==> src/rtl/alu4_pkg.sv <==
// alu4_pkg: op encoding, dispatcher FSM states and response flag layout shared by
// alu4_dispatch and its testbench.
package alu4_pkg;

    typedef enum logic [2:0] {
        OP_ADD = 3'd0,
        OP_SUB = 3'd1,
        OP_NOT = 3'd2,
        OP_AND = 3'd3,
        OP_OR  = 3'd4,
        OP_XOR = 3'd5,
        OP_SLT = 3'd6,
        OP_EQ  = 3'd7
    } op_e;

    typedef enum logic [1:0] {
        ST_IDLE = 2'd0,
        ST_EXEC = 2'd1,
        ST_RESP = 2'd2
    } state_e;

    localparam int FLAG_ZERO  = 0;
    localparam int FLAG_OVF   = 1;
    localparam int FLAG_CARRY = 2;
    localparam int FLAG_SIZE  = 3;

    // Compare ops only report through the response; they never retire to a register.
    function automatic logic writes_rf(input op_e op);
        return op != OP_SLT && op != OP_EQ;
    endfunction

endpackage

==> src/rtl/alu4_regfile.sv <==
// alu4_regfile: REG_CNT x 4-bit register file, two async read ports, one sync write
// port, r0 hardwired to zero, async active-low clear.
module alu4_regfile #(
    parameter int REG_CNT = 8,
    localparam int AW = $clog2(REG_CNT)
) (
    input  logic          clk,
    input  logic          rst_n,
    input  logic [AW-1:0] addr_a,
    input  logic [AW-1:0] addr_b,
    output logic [3:0]    data_a,
    output logic [3:0]    data_b,
    input  logic          wr_en,
    input  logic [AW-1:0] wr_addr,
    input  logic [3:0]    wr_data
);

    logic [3:0] mem [REG_CNT];

    assign data_a = (addr_a == '0) ? 4'd0 : mem[addr_a];
    assign data_b = (addr_b == '0) ? 4'd0 : mem[addr_b];

    always_ff @(posedge clk or negedge rst_n) begin
        if (!rst_n) begin
            for (int i = 0; i < REG_CNT; i++) mem[i] <= '0;
        end else if (wr_en && wr_addr != '0) begin
            mem[wr_addr] <= wr_data;
        end
    end

endmodule

==> src/rtl/alu4_dispatch.sv <==
// alu4_dispatch: command dispatcher for an external 4-bit ALU (IDLE -> EXEC -> RESP).
// Define ALU4_DISPATCH_OVERLAP_EN to accept the next command while the response retires.
module alu4_dispatch
    import alu4_pkg::*;
#(
    parameter int REG_CNT = 8,
    localparam int AW = $clog2(REG_CNT)
) (
    input  logic          clk,
    input  logic          rst_n,
    input  logic          cmd_valid,
    output logic          cmd_ready,
    input  logic [2:0]    cmd_op,
    input  logic [AW-1:0] cmd_rd,
    input  logic [AW-1:0] cmd_rs1,
    input  logic [AW-1:0] cmd_rs2,
    input  logic          cmd_cin,
    output logic [3:0]    alu_a,
    output logic [3:0]    alu_b,
    output logic [2:0]    alu_c,
    output logic          alu_cin,
    input  logic [3:0]    alu_result,
    input  logic          alu_zero,
    input  logic          alu_overflow,
    input  logic          alu_carry,
    input  logic          alu_size,
    output logic          rsp_valid,
    input  logic          rsp_ready,
    output logic [3:0]    rsp_result,
    output logic [3:0]    rsp_flags,
    output logic [AW-1:0] rsp_rd
);

    state_e        state, state_n;
    op_e           op_q;
    logic          live;
    logic          accept;
    logic [AW-1:0] rd_q;
    logic [3:0]    rf_a, rf_b, flags;

    // live keeps cmd_ready low while in reset and for the edge that releases it.
`ifdef ALU4_DISPATCH_OVERLAP_EN
    assign cmd_ready = live && (state == ST_IDLE || (state == ST_RESP && rsp_ready));
`else
    assign cmd_ready = live && state == ST_IDLE;
`endif
    assign accept    = cmd_valid && cmd_ready;
    assign rsp_valid = state == ST_RESP;
    assign alu_c     = op_q;

    always_comb begin
        flags             = '0;
        flags[FLAG_ZERO]  = alu_zero;
        flags[FLAG_OVF]   = alu_overflow;
        flags[FLAG_CARRY] = alu_carry;
        flags[FLAG_SIZE]  = alu_size;
        state_n = (state == ST_EXEC)                ? ST_RESP :
                  accept                            ? ST_EXEC :
                  (state == ST_RESP && !rsp_ready)  ? ST_RESP : ST_IDLE;
    end

    alu4_regfile #(.REG_CNT(REG_CNT)) u_rf (
        .clk     (clk),
        .rst_n   (rst_n),
        .addr_a  (cmd_rs1),
        .addr_b  (cmd_rs2),
        .data_a  (rf_a),
        .data_b  (rf_b),
        .wr_en   (state == ST_EXEC && writes_rf(op_q)),
        .wr_addr (rd_q),
        .wr_data (alu_result)
    );

    always_ff @(posedge clk or negedge rst_n) begin
        if (!rst_n) begin
            state      <= ST_IDLE;
            live       <= 1'b0;
            op_q       <= OP_ADD;
            rd_q       <= '0;
            alu_a      <= '0;
            alu_b      <= '0;
            alu_cin    <= 1'b0;
            rsp_result <= '0;
            rsp_flags  <= '0;
            rsp_rd     <= '0;
        end else begin
            state <= state_n;
            live  <= 1'b1;
            if (accept) begin
                op_q    <= op_e'(cmd_op);
                rd_q    <= cmd_rd;
                alu_a   <= rf_a;
                alu_b   <= rf_b;
                alu_cin <= cmd_cin;
            end
            if (state == ST_EXEC) begin
                rsp_result <= alu_result;
                rsp_flags  <= flags;
                rsp_rd     <= rd_q;
            end
        end
    end

endmodule

==> config.mk <==
export PLATFORM = ihp-sg13g2
export DESIGN_NAME = alu4_dispatch
export DESIGN_NICKNAME = d
export VERILOG_FILES = /design/src/rtl/alu4_pkg.sv /design/src/rtl/alu4_regfile.sv /design/src/rtl/alu4_dispatch.sv
export SDC_FILE = /design/constraint.sdc
export NUM_CORES = 1
export LEC_CHECK = 0
export ABC_AREA = 1
export BUFFER_PORTS_ARGS = -buffer_cell sg13g2_buf_2
export CAP_MARGIN = 5
export CORE_UTILIZATION = 55
export CTS_CLUSTER_SIZE = 7
export DETAILED_ROUTE_END_ITERATION = 8
export PLACE_DENSITY_LB_ADDON = 0.08
export SLEW_MARGIN = 10
export SYNTH_ARGS = -nofsm -noshare
export SYNTH_HDL_FRONTEND = slang
export SYNTH_SLANG_ARGS = --single-unit
==> constraint.sdc <==
create_clock -name clk -period 1 [get_ports clk]
set_input_delay 0 -clock clk [delete_from_list [all_inputs] [get_ports clk]]
set_output_delay 0 -clock clk [all_outputs]
set_load 0.05 [all_outputs]
# Word level (Yosys, flattened, before mapping)
# Index checks and enable logic that the tools add are counted.
dict set report op_classes {
  order_cmp 4
  n_eq_ne 4
  muxes 14
  n_bitwise 3
  n_reduce_logical 12
}
# cell count
set ops {}
lappend ops {{$bwmux 32} 1}
lappend ops {{$mux 4} 7}
lappend ops {{$bmux 4 s3} 2}
lappend ops {{$demux 4 s3} 1}
lappend ops {{$ge 4x4->1 const B} 3}
lappend ops {{$not 3->4} 3}
lappend ops {{$logic_and 1x1->1} 7}
lappend ops {{$logic_not 3->1} 2}
lappend ops {{$mux 2} 3}
lappend ops {{$ne 3x3->1 const B} 2}
lappend ops {{$lt 4x1->1 const B} 1}
lappend ops {{$reduce_bool 3->1} 1}
lappend ops {{$eq 2x1->1 const B} 1}
lappend ops {{$eq 2x2->1 const B} 1}
lappend ops {{$logic_not 2->1} 1}
lappend ops {{$logic_not 1->1} 1}
dict set report word_totals {
  reg_bits 61
  wordCells 55
}

# Logic depth before layout (Yosys ltp)
# Gate-level depths: netlist of run 1.
dict set report logic_depth {
  ltp_word 6
  mapped_depth 9
  depth_no_buf 9
}

# Cells and area by module
# A second synthesis of run 1 with hierarchy kept.
dict set report hier_totals {
  hier_cells 382
  hier_area_um2 5388.8
}
# mod n_inst cells_each area_per_inst_um2 seq_area_each_um2
set by_module_without_submodules {}
lappend by_module_without_submodules {alu4_regfile 1 256 3175.2 1371.7}
lappend by_module_without_submodules {alu4_dispatch 1 126 2213.6 1420.7}

# Least setup slack after synthesis of run 1
# Ideal clock, no wire load.
dict set report synth_timing {
  kind {reg-to-reg}
  start {reg state[1]}
  end {reg alu_a[0]}
  setup_time_ns 0.120
  arrival_time_ns 0.893
  required_time_ns 0.880
  slack_ns -0.012
  path_stages_with_launch 8
  path_cell_list {dfrbpq_1 > inv_1 > and3_1 > nand2_1 > buf_2 > buf_2 > nand2_1 > nand2_1}
}
dict set report synth_via {
  elab_chain_cells 3
}
# item line_no
set synth_rtl {}
lappend synth_rtl {{start: declaration} alu4_dispatch.sv:34} ;# state_e state, state_n;
lappend synth_rtl {{start signal: assignment} alu4_dispatch.sv:87} ;# state <= state_n;
lappend synth_rtl {{$logic_not 2->1} alu4_dispatch.sv:45} ;# assign cmd_ready = live && state == ST_IDLE;
lappend synth_rtl {{$logic_and 1x1->1} alu4_dispatch.sv:45}
lappend synth_rtl {{via cmd_ready} alu4_dispatch.sv:12} ;# output logic cmd_ready,
lappend synth_rtl {{$logic_and 1x1->1} alu4_dispatch.sv:47} ;# assign accept = cmd_valid && cmd_ready;
lappend synth_rtl {{end signal: assignment} alu4_dispatch.sv:92} ;# alu_a <= rf_a;
lappend synth_rtl {{end: declaration} alu4_dispatch.sv:18} ;# output logic [3:0] alu_a,
# The timed path passes the listed nets, and every way through them passes these cells.
# A chain may end at the register's enable or synchronous reset.

# Worst setup path in the final report of run 1
dict set report layout_timing {
  start {reg state[0]}
  end {reg u_rf.mem[22] (netlist bit)}
}
dict set report layout_via {
  elab_chain_cells 3
}
# item line_no
set layout_rtl {}
lappend layout_rtl {{$eq 2x1->1} alu4_dispatch.sv:69} ;# .wr_en (state == ST_EXEC && writes_rf(op_q)),
lappend layout_rtl {{$logic_and 1x1->1} alu4_dispatch.sv:69}
lappend layout_rtl {{$logic_and 1x1->1} alu4_regfile.sv:26} ;# end else if (wr_en && wr_addr != '0) begin
lappend layout_rtl {{end signal: indexed assignment} alu4_regfile.sv:27} ;# mem[wr_addr] <= wr_data;
lappend layout_rtl {{end: declaration} alu4_regfile.sv:18} ;# logic [3:0] mem [REG_CNT];
# No other way between the ends.

==> results.cfg, run 1 <==
[status]
outcome = complete, but fails checks
failed_checks = fanout limit

[clocking]
cts.sink_count = 57
root_buffer = buf_4
clk_path_buf_depth = 2
htree_levels = 4
clk-insertion-delay-late_ps = 330
cts_tree = built
path_clk_slew_ps = 30
cts_buffers = 17

[final_layout]
layout-drive-gt1-share_pct = 18.58
syn2layout_area_growth_pct = 25.77
final_cells = 479
layout.nets = 499
fill_cells = 409
area.sequential_um2 = 2794
multiInputGateArea_um2 = 2235
most-common-layout-cells = nand2_1, dfrbpq_1, buf_2
final_core_util_pct = 72.12
antenna_cells = 0
final_common_cell = nand2_1

[die]
rows = 25
start_util_pct = 57.34
tap_cells = 0
die_w_um = 133.0
io-pin-count = 50
core-area_um2 = 9208
die_h_um = 133.0
dieArea_um2 = 17680

[place]
io_buffers = 49
pre_cts_ws_ps = 21.29
dp_cells = 431
dp_hpwl_um = 7555
gp_congestion = 0.5083

[timing]
tightestPinTransition_ps = 240.2
hold_ws_ps = 15.55
drv_fanout = 1
fin_crit_sh_pct = 98.71
slew_headroom_pct = 90.42
clock_skew_ps = 4.716
fin_setup_tns_ps = 0
layout_setup_ws_ps = 12.87
finalCriticalPeriod_ps = 987.1
rsz0062_at_grt = true
slew_viol_final = 0
max_freq_mhz = 1013
hold_viol_final = 0
finalSetupViolCount = 0

[synth]
synth_top_cell_by_area = dfrbpq_1
syn_nets = 391
synth_cells = 366
yosysSeqAreaShare_pct = 52.89
synth_ff_type = dfrbpq_1
yosys_warnings = 1
synth_area_leaders = dfrbpq_1, nand2_1, o21ai_1
ys_ff_latch = 57
yosys.area.top_type_share_pct = 52.89
syn_area_um2 = 5280
synth.distinct_cells = 19
syn_area_per_cell_um2 = 14.43

[worst_setup_path]
worstSetupEndpointType = flip-flop
cp.required_ps = 1200
critical_path_arrival_ps = 1190
regToRegEndpoint = u_rf.mem[22]
cp_max_fo = 8
crit_path_start = state[0]
critPathKind = flip-flop to flip-flop
path_cells = inv_2, nor2_2, inv_4, nor2_2, nand3_1, buf_4, nand2_1, o21ai_1
cpPeakStageDelay_ps = 190
cpMaxStageDelayCell = dfrbpq_2
rrSetupSlack_ps = 10
r2r_start = state[0]
crit_end = u_rf.mem[22]
critPathMostFrequentCell = nor2_2
reg2regPathDepth = 8
cp-start-kind = flip-flop

[job]
drv_cap = 0

[pwr]
power.density_nw_per_um2 = 1273
p_leak_uw = 0.2129
ir_worst_vdd_v = 0.008671

[grt]
grt_use_total_pct = 8.316
antenna_found_initial = 0
grt_pass1_wl_um = 16310
grt_max_degree = 17
grt.overflow.total = 0
grt_pass1_vias = 2637

[drt]
drt-total-wl_um = 10120
drt_iter0_drc = 167
drc = 0
vias_per_cell = 5.418
post_drt_wl_per_cell_um = 21.13
ant_nets = 0
dr.pass1.iters = 4
vias = 2595

[worst_hold_path]
hp-class = input pin to flip-flop
## layout make-up
class                   count  share of cell area (%)
multi-input cells         273                   33.66
clock buffers              17                   5.902
repair buffers            103                   15.82
clock inverters             7                  0.5738
inverters                  21                   1.858
tie cells                   1                  0.1093
flip-flops and latches     57                   42.08
## logic make-up after synthesis
family,count (synthesis),share of synthesized area [%]
other cells,1,0.1375
buf+inv,35,4.880
mux,9,3.093
flops,57,52.89
compound gates,39,6.701
simple gates,225,32.30
## per-stage QoR
stage | total power [µW] | area [µm²]
finish | 8452 | 6641
global placement | 6475 | 5830
floorplan | 5875 | 5280
detailed placement | 6520 | 5830
global route | 8867 | 6641
CTS | 8456 | 6552
## flip-flops by register name, summed over array words and instances, names as in the netlist
name,flops
alu_a,4
alu_b,4
alu_c,3
alu_cin,1
live,1
rd_q,3
rsp_flags,4
rsp_rd,3
rsp_result,4
state,2
u_rf.mem,28
## where the power goes
group	internal, µW	total [µW]	switching (µW)
sequential	4200	4590	396
clock	1220	1880	660
combinational	750	1970	1230
total	6170	8450	2280
## repair_timing
| action | in CTS | in global routing |
|---|---|---|
| setup endpoints to repair | 1 | 26 |
| pin swaps | 0 | 4 |
| resized for setup | 0 | 10 |
| setup buffers | 1 | 7 |
| hold buffers | 17 | 0 |
| hold endpoints to repair | 24 | 0 |
## worst max-delay path: cells and delay by family (launching register included)
| kind | cells | cell delay, ps |
|---|---|---|
| buf+inv | 3 | 230 |
| flops | 1 | 190 |
| compound gates | 1 | 40 |
| simple gates | 4 | 400 |
## metal layers
metal   global-route usage, %  routed length, µm  vias to the layer above
Metal1                      -                  -                     1406
Metal2                  21.38               5560                     1152
Metal3                  12.91               4373                       37
Metal4                      0                188                        0
Metal5                      0                  0                        -
## Yosys cell counts (2+ instances only)
master    instances
nand2_1         160
dfrbpq_1         57
nor2_1           29
o21ai_1          28
inv_1            18
nor2b_1          16
a21oi_1          11
mux2_1            9
nand2b_1          9
buf_1             8
nand3_1           7
buf_4             4
buf_2             2
inv_2             2
nor2_2            2
## how the worst min path moves through the flow
stage / start / endpoint / slack (ps) / cells after the start
after CTS: alu_result[1] / rsp_result[1] / 5 / 3
after global routing: alu_result[1] / rsp_result[1] / 10 / 3
after global placement: cmd_rd[1] / rd_q[1] / 180 / 3
after floorplan: rst_n / alu_a[0] / 100 / 0
final: alu_result[2] / rsp_result[2] / 20 / 3
after detailed placement: cmd_rd[1] / rd_q[1] / 180 / 3
(Power assumes the default switching activity.)
==> run 2: changes to the inputs <==
CORE_ASPECT_RATIO = 1.2   (was not set)
RECOVER_POWER = 50   (was not set)
==> results.cfg, run 2 (synthesis gave the netlist of run 1 again) <==
[die]
start_util_pct = 56.18
rows = 28
die_h_um = 142.3
die_w_um = 124.4
core-area_um2 = 9399
dieArea_um2 = 17710
io-pin-count = 50
tap_cells = 0

[timing]
tightestPinTransition_ps = 249.3
max_freq_mhz = 1072
fin_crit_sh_pct = 93.28
finalCriticalPeriod_ps = 932.8
hold_ws_ps = 12.10
fin_setup_tns_ps = 0
slew_headroom_pct = 90.06
layout_setup_ws_ps = 67.24
drv_fanout = 1
rsz0062_at_grt = true
hold_viol_final = 0
slew_viol_final = 0
finalSetupViolCount = 0
clock_skew_ps = 2.561

[worst_setup_path]
cp.buffers_inverters = 3
reg2regPathDepth = 7
cpLargestDelayFamily = simple AND/OR/NAND/NOR gates
worstSetupEndpointType = flip-flop
regToRegEndpoint = u_rf.mem[12]
cpPeakStageDelay_ps = 190
cpMaxStageDelayCell = dfrbpq_2
r2r_start = state[0]
critical_path_arrival_ps = 1130
path_cells = inv_2, nor2_2, inv_4, nor2_2, nand3_1, buf_2, o21ai_1
cp.required_ps = 1190
critPathKind = flip-flop to flip-flop
cp-start-kind = flip-flop
critPathMostFrequentCell = nor2_2
cp_max_fo = 8
rrSetupSlack_ps = 70

[clocking]
root_buffer = buf_4
clk-insertion-delay-late_ps = 320
clk_path_buf_depth = 2
post-cts-setup-buffer-count = 0
htree_levels = 4
path_clk_slew_ps = 30
cts.sink_count = 57
cts_tree = built
cts_buffers = 17

[grt]
grt_use_total_pct = 8.436
grt_pass1_vias = 2645
grt_pass1_wl_um = 16440
antenna_found_initial = 0
grt_max_degree = 17
grt.overflow.total = 0

[final_layout]
largest_reg_flops = 28
layout-drive-gt1-share_pct = 17.02
most-common-layout-cells = nand2_1, dfrbpq_1, buf_2
final_common_cell = nand2_1
antenna_cells = 0
syn2layout_area_growth_pct = 24.47
layout.nets = 496
top_register = u_rf.mem
fill_cells = 479

[drt]
drt_iter0_drc = 170
vias = 2587
post_drt_wl_per_cell_um = 21.59
vias_per_cell = 5.435
dr.pass1.iters = 4
drc = 0
drt-total-wl_um = 10280
ant_nets = 0

[pwr]
swShare_pct = 27.19
internal_power_uw = 6148
pwr-share-seq_pct = 54.2
p_leak_uw = 0.2176
power.density_nw_per_um2 = 1285
pwr-share-clk_pct = 22.6
p_comb_share_pct = 23.1
switching_power_uw = 2296
ir_worst_vdd_v = 0.01249

[worst_hold_path]
holdCritStartpoint = alu_result[0]
min_to = rsp_result[0]
hp-class = input pin to flip-flop
worst_hold_path.num_cells = 3

[place]
pre_cts_ws_ps = 42.71
dp_hpwl_um = 7742
io_buffers = 49
gp_congestion = 0.4871

[job]
drv_cap = 0

[status]
outcome = complete, but fails checks
failed_checks = fanout limit
run 2: how the worst max path moves through the flow:
stage	slack [ps]	end	cells past startpoint	startpoint
after CTS	20	rd_q[0]	5	state[1]
after global placement	70	alu_a[0]	7	state[1]
after global routing	-1	u_rf.mem[22]	7	state[0]
after floorplan	30	u_rf.mem[0]	6	alu_c[2]
final	70	u_rf.mem[12]	7	state[0]
after detailed placement	40	rd_q[0]	5	state[1]
run 2: tightest hold or removal path: cells and delay by family:
kind	cells	cell delay [ps]
AOI/OAI and AO/OA	1	100
buffers and inverters	2	170
run 2: timing repair:
item | 4_1_cts | 5_1_grt
endpoints found under the hold margin | 22 | 0
hold buffers | 16 | 0
setup endpoints to repair | 0 | 17
resized for setup | 0 | 7
run 2: metal layers:
layer   track usage [%]  up-vias  routed length [µm]  share of wire (%)
Metal5                0        -                   0                  0
Metal4                0        0                 177                1.7
Metal3            12.02       35                4176                 41
Metal2            23.34     1151                5924                 58
Metal1                -     1401                   -                  -
run 2: layout make-up:
type / count / area (µm²) / area share [%]
Inverter: 21 / 123.4 / 1.877
Sequential cell: 57 / 2794 / 42.52
Clock inverter: 7 / 38.10 / 0.5798
Multi-Input combinational cell: 273 / 2230 / 33.93
Timing Repair Buffer: 100 / 987.0 / 15.02
Tie cell: 1 / 7.258 / 0.1104
Clock buffer: 17 / 391.9 / 5.964
run 2: power groups by stage:
stage / registers (µW) / clock network, µW / logic, µW
after detailed placement: 4610 / 0 / 1920
final: 4580 / 1910 / 1950
after global routing: 4670 / 2040 / 2150
after CTS: 4590 / 1920 / 1970
after floorplan: 4970 / 0 / 903
after global placement: 4600 / 0 / 1890
run 2: stage by stage:
stage	utilization [%]	power (µW)	cell area (µm²)	instances
CTS	69.98	8484	6577	476
global route	69.92	8861	6572	476
detailed placement	62.63	6530	5886	436
finish	69.92	8444	6572	476
global placement	62.63	6487	5886	436
floorplan	-	5875	5280	366
==> run 3: changes to the inputs <==
PLACE_DENSITY = 0.8   (was not set)
PLACE_DENSITY_LB_ADDON = not set   (was 0.08)
==> results.cfg, run 3 (synthesis gave the netlist of run 1 again) <==
[status]
outcome = complete, but fails checks
failed_checks = fanout limit

[final_layout]
top_register = u_rf.mem
syn2layout_area_growth_pct = 25.57
layout.nets = 499
final_core_util_pct = 70.54
final_common_cell = nand2_1
antenna_cells = 0
largest_reg_flops = 28
most-common-layout-cells = nand2_1, dfrbpq_1, buf_2
layout-drive-gt1-share_pct = 17.54

[place]
io_buffers = 49
dp_hpwl_um = 7633
gp_congestion = 0.5047

[worst_setup_path]
cp_max_fo = 8
worstSetupEndpointType = flip-flop
cp.required_ps = 1200
critical_path_arrival_ps = 1170
critPathKind = flip-flop to flip-flop
cp-start-kind = flip-flop

[drt]
vias_per_cell = 5.580
drt_iter0_drc = 151
ant_nets = 0
dr.pass1.iters = 4
drt-total-wl_um = 10240
post_drt_wl_per_cell_um = 21.38
drc = 0
vias = 2673

[timing]
fin_crit_sh_pct = 97.22
drv_fanout = 1
slew_viol_final = 0
slew_headroom_pct = 90.95
finalCriticalPeriod_ps = 972.2
rsz0062_at_grt = true
clock_skew_ps = 3.764
finalSetupViolCount = 0
tightestPinTransition_ps = 226.8
hold_viol_final = 0
max_freq_mhz = 1029

[clocking]
root_buffer = buf_4
cts_tree = built
cts_buffers = 17
clk_path_buf_depth = 2
htree_levels = 4
clk-insertion-delay-late_ps = 330
cts.sink_count = 57
path_clk_slew_ps = 30

[grt]
grt_max_degree = 17
grt_use_total_pct = 8.337
antenna_found_initial = 0
grt_pass1_vias = 2582
grt.overflow.total = 0
grt_pass1_wl_um = 16260

[pwr]
ir_worst_vdd_v = 0.008514
power.density_nw_per_um2 = 1280
p_leak_uw = 0.2210
totalPowerFinal_uw = 8489

[die]
rows = 28
io-pin-count = 50
start_util_pct = 56.18
die_w_um = 124.4
dieArea_um2 = 17710
die_h_um = 142.3
tap_cells = 0
core-area_um2 = 9399

[worst_hold_path]
hp-class = input pin to flip-flop

[job]
drv_cap = 0
run 3: final timing paths:
kind | from | to | slack [ps] | cells after the start
worst max-delay path | state[0] | u_rf.mem[22] | 30 | 8
worst min-delay path | alu_result[0] | rsp_result[0] | 20 | 3
worst max register to register | state[0] | u_rf.mem[22] | 30 | 8
worst min register to register | u_rf.mem[2] | u_rf.mem[2] | 290 | 2
max in group asynchronous | rst_n | u_rf.mem[22] | 140 | 4
min in group asynchronous | rst_n | u_rf.mem[25] | 340 | 2
run 3: report_power, final:
group,internal (µW),switching (µW)
Sequential,4200,412
Clock,1220,671
Combinational,744,1240
run 3: cell type report:
| class | instances | area (µm²) |
|---|---|---|
| Clock buffer | 17 | 391.9 |
| Clock inverter | 7 | 38.10 |
| Fill cell | 446 | 2769 |
| Inverter | 21 | 123.4 |
| Multi-Input combinational cell | 273 | 2226 |
| Sequential cell | 57 | 2794 |
| Tie cell | 1 | 7.258 |
| Timing Repair Buffer | 103 | 1049 |
run 3: worst max-delay path, stage by stage (launching register included):
cell      delay (ps)
dfrbpq_2         190
inv_2             30
nor2_2           120
inv_4             60
nor2_2           100
nand3_1          130
buf_4            120
nand2_1           50
o21ai_1           40
run 3: per-layer routing:
metal | global-route usage, % | vias up | wire, µm
Metal3 | 11.61 | 76 | 4182
Metal1 | - | 1409 | -
Metal4 | 0 | 0 | 579
Metal2 | 23.45 | 1188 | 5477
Metal5 | 0 | - | 0
run 3: per-stage QoR:
step	setup TNS (ps)	instances	cell area, µm²	hold slack (ps)	setup WS [ps]
global placement	0	430	5817	175.8	55.20
floorplan	0	366	5280	97.01	31.84
CTS	0	474	6572	4.873	18.42
finish	0	479	6630	15.38	27.85
detailed placement	0	430	5817	180.2	26.21
global route	-249.1	479	6630	15.57	-61.85
run 3: timing repair:
| action | 4_1_cts | 5_1_grt |
|---|---|---|
| setup endpoints to repair | 3 | 31 |
| cloned | 0 | 0 |
| hold endpoints to repair | 30 | 0 |
| pin swaps | 1 | 3 |
| hold buffers | 19 | 0 |
| setup buffers | 1 | 5 |
| resized for setup | 0 | 9 |
